==> config.mk <==
export PLATFORM = asap7
export DESIGN_NAME = param_reload_down_counter
export DESIGN_NICKNAME = d
export VERILOG_FILES = /design/src/rtl/param_reload_down_counter.sv
export SDC_FILE = /design/constraint.sdc
export NUM_CORES = 1
export LEC_CHECK = 0
export ABC_CLOCK_PERIOD_IN_PS = 400
export BUFFER_PORTS_ARGS = -buffer_cell BUFx2_ASAP7_75t_R
export CAP_MARGIN = 10
export CORE_MARGIN = 1
export CORE_UTILIZATION = 50
export CORNER = WC
export DETAILED_ROUTE_END_ITERATION = 12
export MAX_ROUTING_LAYER = M5
export PLACE_DENSITY = 0.79
export SYNTH_ARGS = -nofsm -noshare
export SYNTH_HDL_FRONTEND = slang
export SYNTH_SLANG_ARGS = --single-unit
==> constraint.sdc <==
# times in ps, capacitances in fF
create_clock -name baud -period 400 [get_ports baud]
set_clock_uncertainty 15 [all_clocks]
set_input_delay 40 -clock baud [delete_from_list [all_inputs] [get_ports baud]]
set_output_delay 40 -clock baud [all_outputs]
set_load 10 [all_outputs]
==> src/rtl/param_reload_down_counter.sv <==
// param_reload_down_counter
//   Reloadable down counter with a one-shot mode and a periodic (auto-reload) mode.
//   A load strobe captures a reload value. The counter then steps down to a terminal
//   count, where it raises a single-cycle tc pulse. In periodic mode it reloads and
//   keeps running; in one-shot mode it stops and goes idle.
//
//   Optional feature: define RDC_PRESCALE_EN to add a prescaler. With it, only every
//   PRESCALE-th enabled RUN cycle counts as a step.
//
// Parameters
//   WIDTH    : counter and reload width (2..32)
//   PRESCALE : enabled RUN cycles per step (2..256); used only with RDC_PRESCALE_EN
// Ports
//   baud    : clock; all state updates on its rising edge
//   rst     : synchronous active-high reset
//   load    : reload strobe; has priority over en and auto_rl
//   sel     : reload value, sampled when load=1
//   en      : count enable
//   auto_rl : 1 = periodic mode, 0 = one-shot mode; sampled on the terminal step
//   cnt     : current count (registered)
//   busy    : high while the FSM is in RUN
//   tc      : registered single-cycle terminal-count pulse
module param_reload_down_counter #(
  parameter int unsigned WIDTH    = 10,
  parameter int unsigned PRESCALE = 16
) (
  input  logic             baud,
  input  logic             rst,
  input  logic             load,
  input  logic [WIDTH-1:0] sel,
  input  logic             en,
  input  logic             auto_rl,
  output logic [WIDTH-1:0] cnt,
  output logic             busy,
  output logic             tc
);

  // Reject illegal parameter values at elaboration time
  if (WIDTH < 2 || WIDTH > 32) begin : g_bad_width
    $error("param_reload_down_counter: WIDTH must be in 2..32");
  end
  if (PRESCALE < 2 || PRESCALE > 256) begin : g_bad_prescale
    $error("param_reload_down_counter: PRESCALE must be in 2..256");
  end

  typedef enum logic {IDLE, RUN} state_t;

  state_t           state_q, state_d;
  logic [WIDTH-1:0] rl, rl_d, cnt_d;
  logic             tc_d;
  logic             step;

`ifdef RDC_PRESCALE_EN
  localparam int unsigned PW = (PRESCALE > 1) ? $clog2(PRESCALE) : 1;
  logic [PW-1:0] pre_q, pre_d;
`endif

  // State and datapath registers
  always_ff @(posedge baud) begin
    if (rst) begin
      state_q <= IDLE;
      cnt     <= '0;
      rl      <= '0;
      tc      <= 1'b0;
    end else begin
      state_q <= state_d;
      cnt     <= cnt_d;
      rl      <= rl_d;
      tc      <= tc_d;
    end
  end

`ifdef RDC_PRESCALE_EN
  // Prescale counter register
  always_ff @(posedge baud) begin
    if (rst) pre_q <= '0;
    else     pre_q <= pre_d;
  end
`endif

  // Next-state and datapath logic
  always_comb begin
    state_d = state_q;
    cnt_d   = cnt;
    rl_d    = rl;
    tc_d    = 1'b0;
    step    = 1'b0;
`ifdef RDC_PRESCALE_EN
    pre_d   = pre_q;
`endif
    if (load) begin
      rl_d    = sel;
      cnt_d   = sel;
      state_d = (sel != '0) ? RUN : IDLE;
`ifdef RDC_PRESCALE_EN
      pre_d   = '0;
`endif
    end else if (state_q == RUN && en) begin
`ifdef RDC_PRESCALE_EN
      if (pre_q == PW'(PRESCALE - 1)) begin
        pre_d = '0;
        step  = 1'b1;
      end else begin
        pre_d = pre_q + PW'(1);
      end
`else
      step = 1'b1;
`endif
      if (step) begin
        if (cnt > WIDTH'(1)) begin
          cnt_d = cnt - WIDTH'(1);
        end else if (cnt == WIDTH'(1)) begin
          // Terminal step: pulse tc, then reload or stop
          tc_d = 1'b1;
          if (auto_rl) begin
            cnt_d = rl;
          end else begin
            cnt_d   = '0;
            state_d = IDLE;
          end
        end else begin
          // A zero count in RUN cannot be reached; drop to IDLE rather than wrap
          state_d = IDLE;
        end
      end
    end
  end

  assign busy = (state_q == RUN);

endmodule

==> asap7_excerpts/config.mk <==
# Some lines of asap7/config.mk
# A value set with ?= is a default, which the design's own settings replace.
export DONT_USE_CELLS          = *x1p*_ASAP7* *xp*_ASAP7*
export DONT_USE_CELLS          += SDF* ICG*
export IO_PLACER_H             ?= M4
export IO_PLACER_V             ?= M5
export PLACE_DENSITY ?= 0.60
export MIN_ROUTING_LAYER       ?= M2
export MIN_CLK_ROUTING_LAYER   ?= M4
export MAX_ROUTING_LAYER       ?= M7
==> asap7_excerpts/tech.lef <==
# Some lines of asap7/lef/asap7_tech_1x_201209.lef
LAYER M2
  TYPE ROUTING ;
  DIRECTION HORIZONTAL ;
  WIDTH 0.018 ;
  PITCH 0.045 0.036 ;
END M2
LAYER M3
  TYPE ROUTING ;
  DIRECTION VERTICAL ;
  PITCH 0.036 ;
  WIDTH 0.018 ;
END M3
LAYER M4
  TYPE ROUTING ;
  DIRECTION HORIZONTAL ;
  PITCH 0.048 ;
  WIDTH 0.024 ;
END M4
LAYER M5
  TYPE ROUTING ;
  DIRECTION VERTICAL ;
  PITCH 0.048 ;
  WIDTH 0.024 ;
END M5
LAYER M6
  TYPE ROUTING ;
  DIRECTION HORIZONTAL ;
  PITCH 0.064 ;
  WIDTH 0.032 ;
END M6
LAYER M7
  TYPE ROUTING ;
  DIRECTION VERTICAL ;
  PITCH 0.064 ;
  WIDTH 0.032 ;
  TYPE ROUTING ;
  DIRECTION VERTICAL ;
END M7
# Some lines of asap7/lef/asap7sc7p5t_28_R_1x_220121a.lef
SITE asap7sc7p5t
  CLASS CORE ;
  SIZE 0.054 BY 0.270 ;
END asap7sc7p5t
==> asap7_excerpts/setRC.tcl <==
# Some lines of asap7/setRC.tcl
# kohm/um and fF/um, for estimates until the routed wires are extracted.
set_layer_rc -layer M2 -resistance 4.62311E-02 -capacitance 1.84542E-01
set_layer_rc -layer M3 -resistance 3.63251E-02 -capacitance 1.53955E-01
set_layer_rc -layer M4 -resistance 2.03083E-02 -capacitance 1.89434E-01
set_layer_rc -layer M5 -resistance 1.93005E-02 -capacitance 1.71593E-01
set_layer_rc -layer M6 -resistance 1.18619E-02 -capacitance 1.76146E-01
set_layer_rc -layer M7 -resistance 1.25311E-02 -capacitance 1.47030E-01
set_wire_rc -signal -resistance 3.23151E-02 -capacitance 1.73323E-01
set_wire_rc -clock -resistance 5.13971E-02 -capacitance 1.44549E-01
==> asap7_excerpts/cells.lib <==
/* Parts of the Liberty data used for synthesis and timing (excerpt, values as in the source).
   Cells: for some kinds of gate, the type with the most total area after synthesis of run 1. Some
   cells of the worst setup path after layout of run 1 are included. Some of that path's arcs have
   their delay table, with only the index points near the path's slews and loads. Of an arc's
   conditions, only those that set its delay on the path are kept. Further tables are examples, with
   their first few index points only. All files have the units and conditions of the first. Other
   cells, attributes and tables are omitted. */
/* asap7/lib/NLDM/asap7sc7p5t_AO_RVT_SS_nldm_211120.lib.gz */
library (asap7sc7p5t_AO_RVT_SS_nldm_211120) {
  delay_model : table_lookup;
  capacitive_load_unit (1,ff);
  leakage_power_unit : "1pW";
  time_unit : "1ps";
  voltage_unit : "1V";
  nom_temperature : 100;
  nom_voltage : 0.63;
  operating_conditions (PVT_0P63V_100C) {
    process : 1;
    temperature : 100;
    voltage : 0.63;
  }
  lu_table_template (delay_template_7x7_x1) {
    variable_1 : input_net_transition;
    variable_2 : total_output_net_capacitance;
  }
  cell (AO21x1_ASAP7_75t_R) {
    area : 0.08748;
    leakage_power () {
      value : 1595.57;
    }
    pin (Y) {
      direction : output;
      function : "(A1 * A2) + (B)";
    }
    pin (A1) {
      direction : input;
      capacitance : 0.514506;
    }
    pin (A2) {
      direction : input;
      capacitance : 0.528252;
    }
    pin (B) {
      direction : input;
      capacitance : 0.529141;
    }
  }
  cell (AOI21x1_ASAP7_75t_R) {
    area : 0.11664;
    pin (Y) {
      direction : output;
      function : "(!A1 * !B) + (!A2 * !B)";
      timing () {
        related_pin : "A2";
        timing_sense : negative_unate;
        timing_type : combinational;
        cell_rise (delay_template_7x7_x1) {
          index_1 ("10, 20, 40");
          index_2 ("0.36, 0.72, 1.44");
          values ( \
            "13.9075, 16.2542, 20.8773", \
            "16.424, 18.8221, 23.4439", \
            "19.9613, 22.8421, 28.1972" \
          );
        }
      }
    }
    pin (A1) {
      direction : input;
      capacitance : 1.02945;
    }
    pin (A2) {
      direction : input;
      capacitance : 0.885352;
    }
    pin (B) {
      direction : input;
      capacitance : 1.06635;
    }
  }
}
/* asap7/lib/NLDM/asap7sc7p5t_INVBUF_RVT_SS_nldm_220122.lib.gz */
library (asap7sc7p5t_INVBUF_RVT_SS_nldm_211120) {
  lu_table_template (delay_template_7x7_x1) {
    variable_1 : input_net_transition;
    variable_2 : total_output_net_capacitance;
  }
  cell (BUFx2_ASAP7_75t_R) {
    area : 0.0729;
    leakage_power () {
      value : 1885.9;
    }
    pin (Y) {
      direction : output;
      function : "A";
      timing () {
        related_pin : "A";
        timing_sense : positive_unate;
        timing_type : combinational;
        cell_fall (delay_template_7x7_x1) {
          index_1 ("10, 20, 40, 80");
          index_2 ("1.44, 2.88");
          values ( \
            "29.3422, 33.9744", \
            "32.9584, 37.607", \
            "39.9892, 44.6455", \
            "51.0861, 56.051" \
          );
        }
      }
    }
    pin (A) {
      direction : input;
      capacitance : 0.5065;
    }
  }
  cell (INVx1_ASAP7_75t_R) {
    area : 0.04374;
    leakage_power () {
      value : 707.158;
    }
    pin (Y) {
      direction : output;
      function : "!A";
    }
    pin (A) {
      direction : input;
      capacitance : 0.578766;
    }
  }
}
/* asap7/lib/NLDM/asap7sc7p5t_OA_RVT_SS_nldm_211120.lib.gz */
library (asap7sc7p5t_OA_RVT_SS_nldm_211120) {
  lu_table_template (delay_template_7x7_x1) {
    variable_1 : input_net_transition;
    variable_2 : total_output_net_capacitance;
  }
  cell (OA211x2_ASAP7_75t_R) {
    area : 0.11664;
    leakage_power () {
      value : 2244.72;
    }
    pin (Y) {
      direction : output;
      function : "(A1 * B * C) + (A2 * B * C)";
      timing () {
        related_pin : "B";
        timing_sense : positive_unate;
        timing_type : combinational;
        when : "(A1 * A2 * C)";
        cell_fall (delay_template_7x7_x1) {
          index_1 ("5, 10, 20");
          index_2 ("1.44, 2.88");
          values ( \
            "52.6754, 58.8834", \
            "54.3689, 60.5942", \
            "57.5715, 63.7942" \
          );
        }
      }
    }
    pin (A1) {
      direction : input;
      capacitance : 0.452518;
    }
    pin (A2) {
      direction : input;
      capacitance : 0.481403;
    }
    pin (B) {
      direction : input;
      capacitance : 0.364942;
    }
    pin (C) {
      direction : input;
      capacitance : 0.375156;
    }
  }
}
/* asap7/lib/NLDM/asap7sc7p5t_SEQ_RVT_SS_nldm_220123.lib */
library (asap7sc7p5t_SEQ_RVT_SS_nldm_220123) {
  power_lut_template (passive_power_template_7x1) {
    variable_1 : input_transition_time;
  }
  cell (DFFHQNx1_ASAP7_75t_R) {
    area : 0.2916;
    leakage_power () {
      value : 3148.24;
    }
    pin (QN) {
      direction : output;
      function : "IQN";
    }
    pin (CLK) {
      direction : input;
      capacitance : 0.446638;
      internal_power () {
        when : "(!D * !QN)";
        fall_power (passive_power_template_7x1) {
          index_1 ("5, 10, 20");
          values ( \
            "0.451302, 0.449199, 0.445102" \
          );
        }
      }
    }
    pin (D) {
      direction : input;
      capacitance : 0.524726;
    }
    ff (IQN,IQNN) {
      clocked_on : "CLK";
      next_state : "!D";
    }
  }
}
/* asap7/lib/NLDM/asap7sc7p5t_SIMPLE_RVT_SS_nldm_211120.lib.gz */
library (asap7sc7p5t_SIMPLE_RVT_SS_nldm_211120) {
  lu_table_template (delay_template_7x7_x1) {
    variable_1 : input_net_transition;
    variable_2 : total_output_net_capacitance;
  }
  cell (OR3x1_ASAP7_75t_R) {
    area : 0.08748;
    pin (Y) {
      direction : output;
      function : "(A) + (B) + (C)";
      timing () {
        related_pin : "B";
        timing_sense : positive_unate;
        timing_type : combinational;
        cell_fall (delay_template_7x7_x1) {
          index_1 ("10, 20, 40");
          index_2 ("0.72, 1.44, 2.88");
          values ( \
            "43.5176, 49.032, 58.0555", \
            "45.6194, 51.1394, 60.1678", \
            "49.9718, 55.5064, 64.4964" \
          );
        }
      }
    }
    pin (A) {
      direction : input;
      capacitance : 0.549179;
    }
    pin (B) {
      direction : input;
      capacitance : 0.510903;
    }
    pin (C) {
      direction : input;
      capacitance : 0.511424;
    }
  }
}
# == Cells and area after synthesis of run 1, for the excerpt's cell types ==
# synth_cell_usage
lib_cell,count,area_um2
DFFHQNx1,22,6.415
OA211x2,12,1.400
AO21x1,11,0.962
INVx1,21,0.919
BUFx2,11,0.802
AOI21x1,6,0.700
OR3x1,4,0.350
types not in the excerpt (25),72,7.990
all cells,159,19.537

# == Cell delays on the worst setup path of the routed design of run 1 ==
# Loads are pin plus wire capacitance. Wire resistance can move a delay away from a plain table lookup.
# layout_path_start
path_type,register to register
launch_clock_arrival_ps,69.6
# layout_arcs
lib_cell,arc,edge_in_out,input_wire_delay_ps,input_slew_ps,output_load_fF,arc_delay_ps
DFFHQNx1,CLK to QN,rise to fall,0.0,57.5,2.56,104.2
AND5x2,E to Y,fall to fall,0.2,52.3,2.70,62.8
BUFx2,A to Y,fall to fall,0.7,23.3,2.38,37.1
AND2x2,B to Y,fall to fall,0.2,19.8,1.92,35.2
OR3x1,B to Y,fall to fall,0.1,18.0,0.46,43.2
OA211x2,B to Y,fall to fall,0.0,17.1,1.11,55.2
AOI21x1,A2 to Y,fall to rise,0.1,22.3,0.62,18.6
# layout_path_end
arrival_ps,427.2
required_ps,436.2
setup_slack_ps,8.9

==> key figures, run 1 <==
Yosys
  • Syn nets: between 150 and 200
  • Post-synth top flop: DFFHQNx1
  • Yosys Warn Count: 1
  • Simple-gate share of the synthesized area: between 20% and 30%
  • Biggest area consumer among synthesized cells: DFFHQNx1
  • Sequential area share after synthesis: between 30% and 40%
  • Cell area after synthesis: about 20 µm²
  • Xor/xnor share of the synthesized area: about 3.3%
  • Syn Inst Count: 159
  • Largest family of logic cells by synthesized area: compound AO/OA/AOI/OAI gates
  • Post-synthesis compound-gate area fraction: between 20% and 30%
  • Post-synth top area share: roughly a third
  • Ranking of synthesized cells by area: DFFHQNx1 (33%), OA211x2 (7.2%), OA21x2 (5.2%)
  • Adder-cell share of the synthesized area: 0%
  • Synth Register Bits: 22
  • Avg Cell Area, Syn: 0.123 µm²
  • Post-synthesis async set-or-reset flop share: 0%
  • Count of different cell masters after synthesis: 32

STA
  • Worst hold slack: 4.74 ps
  • Max-slew violations: 0
  • Tmin final: just under 400 ps
  • Fmax: around 2600 MHz
  • Period utilisation layout: between 90% and 100%
  • RSZ-0062 raised after global routing: no
  • Max_slew headroom: between 60% and 70%
  • Worst slew pin tran: 123 ps
  • Hold Violations, Final: 0
  • Final setup fails: 0

Setup path
  • Worst endpoint required time: between 400 and 500 ps
  • Largest stage delay on the critical path: 104 ps
  • Kind of critical path: reg -> reg
  • Cells along the critical path: AND5x2 > BUFx2 > AND2x2 > OR3x1 > OA211x2 > AOI21x1
  • Crit-path slowest cell: DFFHQNx1
  • CP startpoint kind: register
  • WP data arrival: between 400 and 500 ps
  • Crit end category: register
  • Max FO, Critical Path: 4

Finish
  • Antenna diode count: 0
  • Fraction of layout cells with a size suffix above 1: approximately half
  • Total Nets Final: around 210
  • Area Overhead vs Synth: 20.7%

Route
  • First-pass iteration count of the detailed router: 2
  • Starting DRT DRC Count: 46
  • Post-route DRC: 0
  • Routed vias/inst: 6.52
  • Final WL: 391 µm
  • DR vias: 1579
  • Average wire per standard cell: approximately 1.6 µm
  • Post-route ant nets: 0

Clock tree
  • Clk Latency, worst-skew pair: 71 ps
  • Clk root buf: BUFx2
  • Number of CTS-inserted buffers: 3
  • Clock tree sinks: 22
  • Clk pin slew, worst setup/hold paths: about 60 ps
  • Clk buf depth: 2
  • TritonCTS clock tree: done
  • H-tree level count: 1

GRT
  • Vias in the first global route: between 1.5k and 2k
  • All-layer global routing usage: under 10%
  • Grt ovf: 0
  • Largest net degree at the start of global routing: 21
  • First-pass GRT wire length: 665 µm

Job
  • Max-Cap Viols: 0

Status
  • Run status: finished clean

Pwr
  • Power, Total: around 0.14 mW
  • Worst VDD drop: around 1.8 mV
  • LEAKAGE: approximately 250 nW
  • Power Density: 6020 mW/mm²

Floorplanning
  • Initial Utilization: around 53%
  • Top-Level Pins: 27
  • Core footprint: between 30 and 40 µm²
  • Die area: around 68 µm²
  • Rows: 22
  • Die height: between 8 and 9 µm
  • Die X: 8.25 µm

Place
  • Gpl congestion: between 0.5 and 0.6
  • Port buffer count: 26
  • Final HPWL DP: 308 µm

Min path
  • Min-Delay Path Class: in -> reg
-- stage by stage --
stage               TNS, ps  setup WS (ps)  cells  utilization, %  area [µm²]
floorplan              -104          -19.6    159               -        19.6
CTS                       0           4.57    241            63.6        23.5
finish                    0           8.94    242            63.9        23.6
detailed placement        0           9.82    231            61.5        22.7
global route              0         0.0278    242            63.9        23.6
global placement          0           14.9    231            61.5        22.7
-- metal layers --
layer / vias to the layer above / routed length [µm] / track usage (%)
M1: 630 / - / -
M2: 837 / 152 / 17.7
M3: 92 / 190 / 14.7
M4: 20 / 32 / 1.47
M5: 0 / 15 / 2.32
M6: 0 / 0 / -
M7: - / 0 / -
-- Yosys cell counts, types with 2 or more instances --
cell type,number
AOI21x1,6
AND3x1,8
OR3x1,4
XNOR2x2,4
OA211x2,12
OA21x2,10
INVx1,21
DFFHQNx1,22
OAI21x1,3
AND5x1,2
OR2x2,2
AO32x1,2
AO21x1,11
BUFx2,11
NAND2x1,9
AND4x1,2
NOR2x1,5
AOI211x1,2
BUFx6f,3
OR4x1,3
BUFx3,3
AND2x2,4
-- worst paths after layout --
check | from | to | slack (ps) | cells past startpoint
max reg2reg | cnt[2] | cnt[4] | 9 | 6
min reg2reg | rl[5] | rl[5] | 85 | 2
max | cnt[2] | cnt[4] | 9 | 6
min | sel[5] | rl[5] | 5 | 4
-- cell type report --
cell class,instances,area (µm²)
flip-flops and latches,22,6.42
inverters,21,0.948
repair buffers,53,3.98
well taps,44,1.28
clock buffers,4,0.335
fillers,200,13.3
multi-input cells,98,10.6
-- cell usage in the layout (no fill, tap or decap) --
cell type  netlist  routed
AND2x2           4       4
AND3x1           8       8
AND3x2           1       1
AND4x1           2       2
AND4x2           1       1
AND5x1           2       2
AND5x2           1       1
AO21x1          11      11
AO221x1          1       1
AO221x2          1       1
AO32x1           2       2
AOI211x1         2       2
AOI21x1          6       6
AOI22x1          1       1
BUFx2           11      52
BUFx3            3       3
BUFx4f           0       1
BUFx6f           3       1
DFFHQNx1        22      22
INVx1           21      19
INVx2            0       2
NAND2x1          9       9
NOR2x1           5       5
OA211x2         12      12
OA21x2          10      10
OA222x2          1       1
OAI21x1          3       3
OAI22x1          1       1
OR2x2            2       2
OR3x1            4       3
OR3x2            0       1
OR4x1            3       3
OR5x1            1       1
XNOR2x2          4       4
-- worst max-delay path: cells and delay by family, from the launching register on --
kind / cells / cell delay, ps
simple gates: 3 / 141
flops: 1 / 104
compound gates: 2 / 74
buf+inv: 1 / 37
-- where the power goes --
| part | total [mW] | internal (mW) | leakage, nW | switching, mW |
|---|---|---|---|---|
| Combinational | 0.0581 | 0.0270 | 187 | 0.0309 |
| Sequential | 0.0585 | 0.0556 | 61.9 | 0.00283 |
| Clock | 0.0252 | 0.00960 | 4.71 | 0.0156 |
| Total | 0.142 | 0.0923 | 254 | 0.0493 |
-- cell families after synthesis --
| group | count (synthesis) |
|---|---|
| flops | 22 |
| xor+xnor | 4 |
| simple gates | 43 |
| compound gates | 51 |
| buf+inv | 39 |
-- registers in the layout, indices dropped and copies added, names as in the netlist --
register / flops
tc: 1
rl: 10
cnt: 10
busy: 1
-- timing repair --
action	4_1_cts	5_1_grt
setup buffers	0	0
hold buffers	6	1
setup endpoints to repair	0	4
endpoints found under the hold margin	8	1
resized for setup	0	3
No activity file was read; power rests on OpenSTA's default activity.
==> run 2: changes to the inputs <==
--- a/config.mk
+++ b/config.mk
@@ -8,7 +8,7 @@
 export ABC_CLOCK_PERIOD_IN_PS = 400
 export BUFFER_PORTS_ARGS = -buffer_cell BUFx2_ASAP7_75t_R
 export CAP_MARGIN = 10
-export CORE_MARGIN = 1
+export CORE_MARGIN = 1.5
 export CORE_UTILIZATION = 50
 export CORNER = WC
 export DETAILED_ROUTE_END_ITERATION = 12
==> run 2 against run 1 <==
Compared with the run above: total power decreased by 3.0%; critical path depth is the same; register-to-register slack got worse by 3 ps; sequential power barely moved; final area decreased by 0.87%; hold slack gained 3.2 ps; non-clock buffer count is 1 lower; setup slack worse by 3.1 ps; routed wire length up 7.7%; clock power is 17% lower; highest routed layer unchanged.
==> key figures, run 2 (synthesis gave the netlist of run 1 again) <==
Status
  • Run status: finished clean

Route
  • Routed vias/inst: 6.59 (+1.0%)
  • Post-route ant nets: 0 (unchanged)
  • Final WL: 421 µm (+7.7%)
  • Starting DRT DRC Count: 48 (+4.3%)
  • Average wire per standard cell: 1.75 µm (+8.6%)
  • Post-route DRC: 0 (unchanged)
  • First-pass iteration count of the detailed router: 4 (+2)
  • DR vias: 1582 (+0.19%)

Setup path
  • WP data arrival: 434 ps (+7 ps)
  • Cell family with most CP delay: simple AND/OR/NAND/NOR gates
  • Largest stage delay on the critical path: 105 ps (about the same)
  • Crit end category: register
  • Crit path buffers/inverters: 1 (unchanged)
  • Worst endpoint required time: 440 ps (+4 ps)
  • Crit-path slowest cell: DFFHQNx1
  • Max FO, Critical Path: 5 (+1)
  • Kind of critical path: reg -> reg
  • Cells along the critical path: AND5x2 > NAND2x1 > BUFx2 > AND5x1 > AO221x1 > AO32x1
  • CP startpoint kind: register

GRT
  • First-pass GRT wire length: 697 µm (+4.8%)
  • Vias in the first global route: 1510 (+0.60%)
  • Largest net degree at the start of global routing: 22 (+4.8%)
  • Grt ovf: 0 (unchanged)
  • All-layer global routing usage: 8.00% (-1.7 points)

STA
  • Period utilisation layout: 98.5% (+0.77 points)
  • Hold Violations, Final: 0 (unchanged)
  • Max_slew headroom: 59.2% (-2.3 points)
  • PnR worst setup slack: 5.84 ps (-3.10 ps)
  • Tmin final: 394 ps (+3.10 ps)
  • Final setup fails: 0 (unchanged)
  • Max-slew violations: 0 (unchanged)
  • Worst hold slack: 7.92 ps (+3.18 ps)
  • Fmax: 2540 MHz (-0.79%)
  • Worst slew pin tran: 130 ps (+7.29 ps)

Floorplanning
  • Initial Utilization: 53.0% (unchanged)
  • Die X: 9.25 µm (+12%)
  • Die height: 9.25 µm (+12%)
  • Die area: 85.6 µm² (+26%)
  • Core footprint: 36.9 µm² (unchanged)
  • Rows: 22 (unchanged)
  • Top-Level Pins: 27 (unchanged)

Pwr
  • Power Density: 5890 mW/mm² (-2.2%)
  • LEAKAGE: 251 nW (-1.3%)
  • Worst VDD drop: 1.99 mV (+7.7%)

Finish
  • Antenna diode count: 0 (unchanged)
  • Fillcell total: 204 (+2.0%)
  • Commonest non-fill, non-tap cells in the layout: BUFx2 (52), DFFHQNx1 (22), INVx1 (19)
  • Total Nets Final: 213 (-0.47%)
  • Most common library cell in the layout ignoring fill and taps: BUFx2
  • Area Overhead vs Synth: 19.6%
  • Largest registers: cnt: 10 flops, rl: 10 flops
  • Fraction of layout cells with a size suffix above 1: 48.5% (-0.52 points)

Min path
  • Min-Delay Path Class: in -> reg

Place
  • Final HPWL DP: 324 µm (+5.0%)
  • Setup WS pre-CTS: 6.79 ps (-3.02 ps)
  • Gpl congestion: 0.540 (+2.2%)
  • Port buffer count: 26 (unchanged)

Clock tree
  • Clk root buf: BUFx2
  • Number of CTS-inserted buffers: 3 (unchanged)
  • Clk buf depth: 2 (unchanged)
  • Clk Latency, worst-skew pair: 70 ps (-2 ps)
  • Clock tree sinks: 22 (unchanged)
  • TritonCTS clock tree: done
  • H-tree level count: 1 (unchanged)
  • Clk pin slew, worst setup/hold paths: 55 ps (-5 ps)

Job
  • Max-Cap Viols: 0 (unchanged)
run 2: cell types whose count changed in the layout (fill, tap and decap cells not counted), sizes merged:
cell  before  now
BUF       57   55
run 2: what timing repair did:
action | 4_1_cts | 5_1_grt
hold endpoints to repair | 4 | 3
setup endpoints to repair | 0 | 6
setup buffers | 0 | 2
hold buffers | 4 | 3
resized for setup | 0 | 2
run 2: final cells by class:
cell class                 count  area [µm²]  share of cell area, %
multi-input combinational     98        10.6                   45.4
sequential                    22        6.42                   27.4
inverter                      21       0.948                   4.05
clock buffer                   3       0.219                  0.936
timing repair buffer          52        3.89                   16.7
tap                           44        1.28                   5.49
run 2: layer usage:
metal / wire [µm] / track usage (%) / vias to the layer above
M7: 0 / - / -
M1: - / - / 627
M3: 202 / 12.1 / 127
M4: 39 / 1.69 / 20
M6: 0 / - / 0
M5: 23 / 2.92 / 0
M2: 156 / 13.2 / 808
run 2: path summary, 6_finish.rpt:
check / from / to / slack, ps / depth (start not counted)
max reg2reg: cnt[3] / cnt[8] / 6 / 6
min: sel[5] / rl[5] / 8 / 4
min reg2reg: rl[7] / rl[7] / 81 / 1
max: cnt[3] / cnt[8] / 6 / 6
run 2: power breakdown:
group          leakage [nW]  switching [mW]  total, mW  internal [mW]
Combinational           186          0.0312     0.0584         0.0270
Clock                  2.83          0.0147     0.0208        0.00610
Sequential             61.9         0.00273     0.0584         0.0556
Total                   251          0.0487      0.138         0.0887
run 2: worst reg2reg max path, delay by kind of cell (launching register included):
| family | cells | stage delay [ps] |
|---|---|---|
| AOI/OAI and AO/OA | 2 | 68 |
| buffers and inverters | 1 | 41 |
| DFF | 1 | 105 |
| and+or+nand+nor | 3 | 150 |
run 2: per-stage QoR:
step	setup TNS, ps	instances	instance area (µm²)	utilization, %	total power, mW
final	0	240	23.4	63.4	0.138
after global routing	-0.687	240	23.4	63.4	0.142
after CTS	0	235	23.0	62.3	0.137
after detailed placement	0	228	22.5	60.9	0.117
after global placement	0	228	22.5	60.9	0.116
after floorplan	-104	159	19.6	-	0.107
==> run 3: changes to the inputs <==
--- a/config.mk
+++ b/config.mk
@@ -5,15 +5,17 @@
 export SDC_FILE = /design/constraint.sdc
 export NUM_CORES = 1
 export LEC_CHECK = 0
-export ABC_CLOCK_PERIOD_IN_PS = 400
+export ABC_CLOCK_PERIOD_IN_PS = 410
 export BUFFER_PORTS_ARGS = -buffer_cell BUFx2_ASAP7_75t_R
 export CAP_MARGIN = 10
+export CELL_PAD_IN_SITES_DETAIL_PLACEMENT = 0
+export CELL_PAD_IN_SITES_GLOBAL_PLACEMENT = 1
 export CORE_MARGIN = 1.5
-export CORE_UTILIZATION = 50
+export CORE_UTILIZATION = 43
 export CORNER = WC
 export DETAILED_ROUTE_END_ITERATION = 12
 export MAX_ROUTING_LAYER = M5
-export PLACE_DENSITY = 0.79
+export PLACE_DENSITY = 0.82
 export SYNTH_ARGS = -nofsm -noshare
 export SYNTH_HDL_FRONTEND = slang
 export SYNTH_SLANG_ARGS = --single-unit
==> constraint.sdc (replaced) <==
# times in ps, capacitances in fF
create_clock -name baud -period 410 [get_ports baud]
set_clock_uncertainty 15 [all_clocks]
set_input_delay 41 -clock baud [delete_from_list [all_inputs] [get_ports baud]]
set_output_delay 41 -clock baud [all_outputs]
set_load 10 [all_outputs]
==> run 3 against run 2 <==
Compared with the run above: routed wire length down 2.6%; via count down 4.0%; total power down 3.4%; highest routed layer unchanged; register-to-register slack better by 2 ps; sequential cell count unchanged; critical endpoint unchanged.
==> key figures, run 3 (synthesis gave the netlist of run 1 again) <==
Place
  • Final HPWL DP: 320 µm (-1.1%)
  • Port buffer count: 26 (unchanged)
  • Gpl congestion: 0.543 (+0.48%)

Setup path
  • Kind of critical path: reg -> reg
  • Crit end category: register
  • Reg2Reg Depth: 6 (unchanged)
  • Worst endpoint required time: 451 ps (+11 ps)
  • WP data arrival: 443 ps (+9 ps)
  • CP startpoint kind: register
  • Crit path launch: cnt[3]
  • Max FO, Critical Path: 7 (+2)
  • Worst R2R Start: cnt[3]

Route
  • Post-route ant nets: 0 (unchanged)
  • Post-route DRC: 0 (unchanged)
  • Average wire per standard cell: 1.71 µm (-2.6%)
  • Final WL: 410 µm (-2.6%)
  • Routed vias/inst: 6.33 (-4.0%)
  • First-pass iteration count of the detailed router: 3 (-1)
  • DR vias: 1519 (-4.0%)
  • Starting DRT DRC Count: 52 (+8.3%)

GRT
  • Grt ovf: 0 (unchanged)
  • Largest net degree at the start of global routing: 22 (unchanged)
  • Vias in the first global route: 1410 (-6.6%)
  • First-pass GRT wire length: 646 µm (-7.3%)
  • All-layer global routing usage: 6.71% (-1.3 points)

Finish
  • Largest registers: cnt: 10 flops, rl: 10 flops
  • Antenna diode count: 0 (unchanged)
  • Commonest non-fill, non-tap cells in the layout: BUFx2 (48), DFFHQNx1 (22), INVx1 (19)
  • Fraction of layout cells with a size suffix above 1: 47.4% (-1.1 points)
  • Most common library cell in the layout ignoring fill and taps: BUFx2
  • Fillcell total: 226 (+11%)
  • Area Overhead vs Synth: 18.7%
  • Total Nets Final: 209 (-1.9%)

Clock tree
  • TritonCTS clock tree: done
  • Clock tree sinks: 22 (unchanged)
  • H-tree level count: 1 (unchanged)
  • Clk Latency, worst-skew pair: 70 ps (about the same)
  • Clk buf depth: 2 (unchanged)
  • Clk pin slew, worst setup/hold paths: 58 ps (+2 ps)
  • Clk root buf: BUFx2
  • Number of CTS-inserted buffers: 3 (unchanged)

STA
  • Tmin final: 402 ps (+7.52 ps)
  • Worst slew pin tran: 122 ps (-8.88 ps)
  • Max-slew violations: 0 (unchanged)
  • Setup TNS: 0 ps (unchanged)
  • Worst hold slack: 1.28 ps (-6.63 ps)
  • Period utilisation layout: 98.0% (-0.57 points)
  • Fmax: 2490 MHz (-1.9%)
  • Max_slew headroom: 62.0% (+2.8 points)
  • RSZ-0062 raised after global routing: no
  • Hold Violations, Final: 0 (unchanged)
  • Final setup fails: 0 (unchanged)

Job
  • Max-Cap Viols: 0 (unchanged)

Floorplanning
  • Rows: 24 (+9.1%)
  • Die area: 94.9 µm² (+11%)
  • Core footprint: 43.4 µm² (+18%)
  • Top-Level Pins: 27 (unchanged)
  • Initial Utilization: 45.0% (-7.9 points)
  • Die height: 9.74 µm (+5.3%)
  • Die X: 9.74 µm (+5.3%)

Min path
  • Worst Min Path Start: load
  • Min-Delay Path Class: in -> reg
  • Hold path cells: 3 (-1)

Status
  • Run status: finished clean

Pwr
  • LEAKAGE: 246 nW (-1.9%)
  • Power Density: 5730 mW/mm² (-2.6%)
  • Worst VDD drop: 1.19 mV (-40%)
[run 3: cell type report]
| cell class | count | area [µm²] | share of cell area, % |
|---|---|---|---|
| multi-input combinational | 98 | 10.6 | 45.8 |
| sequential | 22 | 6.42 | 27.7 |
| timing repair buffer | 48 | 3.60 | 15.5 |
| tap | 48 | 1.40 | 6.03 |
| inverter | 21 | 0.948 | 4.09 |
| clock buffer | 3 | 0.219 | 0.943 |
[run 3: through the flow]
stage | setup slack, ps | area [µm²] | cells | utilization, % | power, mW
global placement | 7.08 | 22.4 | 229 | 51.5 | 0.113
detailed placement | 0.131 | 22.4 | 229 | 51.5 | 0.113
CTS | 2.51 | 22.9 | 237 | 52.9 | 0.133
floorplan | -9.65 | 19.6 | 159 | - | 0.104
finish | 8.32 | 23.2 | 240 | 53.5 | 0.133
global route | 0.498 | 23.2 | 240 | 53.5 | 0.137
[run 3: where the power goes]
part           leakage, nW  internal, mW  total, mW  switching (mW)
clock                 2.83       0.00595     0.0205          0.0146
combinational          181        0.0253     0.0552          0.0297
sequential            61.9        0.0543     0.0572         0.00289
total                  246        0.0856      0.133          0.0472
[run 3: repair_timing]
item                                    4_1_cts  5_1_grt
endpoints found under the setup margin        2        6
hold endpoints to repair                      3        2
pin swaps                                     0        1
hold buffers                                  3        2
resized for setup                             0        2
setup buffers                                 2        1
[run 3: final timing paths]
check	slack (ps)	endpoint
setup reg to reg	8	cnt[8]
setup / recovery	8	cnt[8]
hold / removal	1	rl[0]
hold reg to reg	82	rl[7]
[run 3: critical path, stage by stage (launching register included)]
cell and delay [ps]:
DFFHQNx1 105, AND5x2 68, NAND2x1 25, BUFx2 44, AND5x1 64, AO221x1 31
AO32x1 35
[run 3: metal layers]
layer,track usage [%],vias to the layer above,wire length [µm]
M4,1.30,19,31
M2,11.9,792,170
M7,-,-,0
M5,1.87,0,15
M3,9.90,89,193
M6,-,0,0
M1,-,619,-
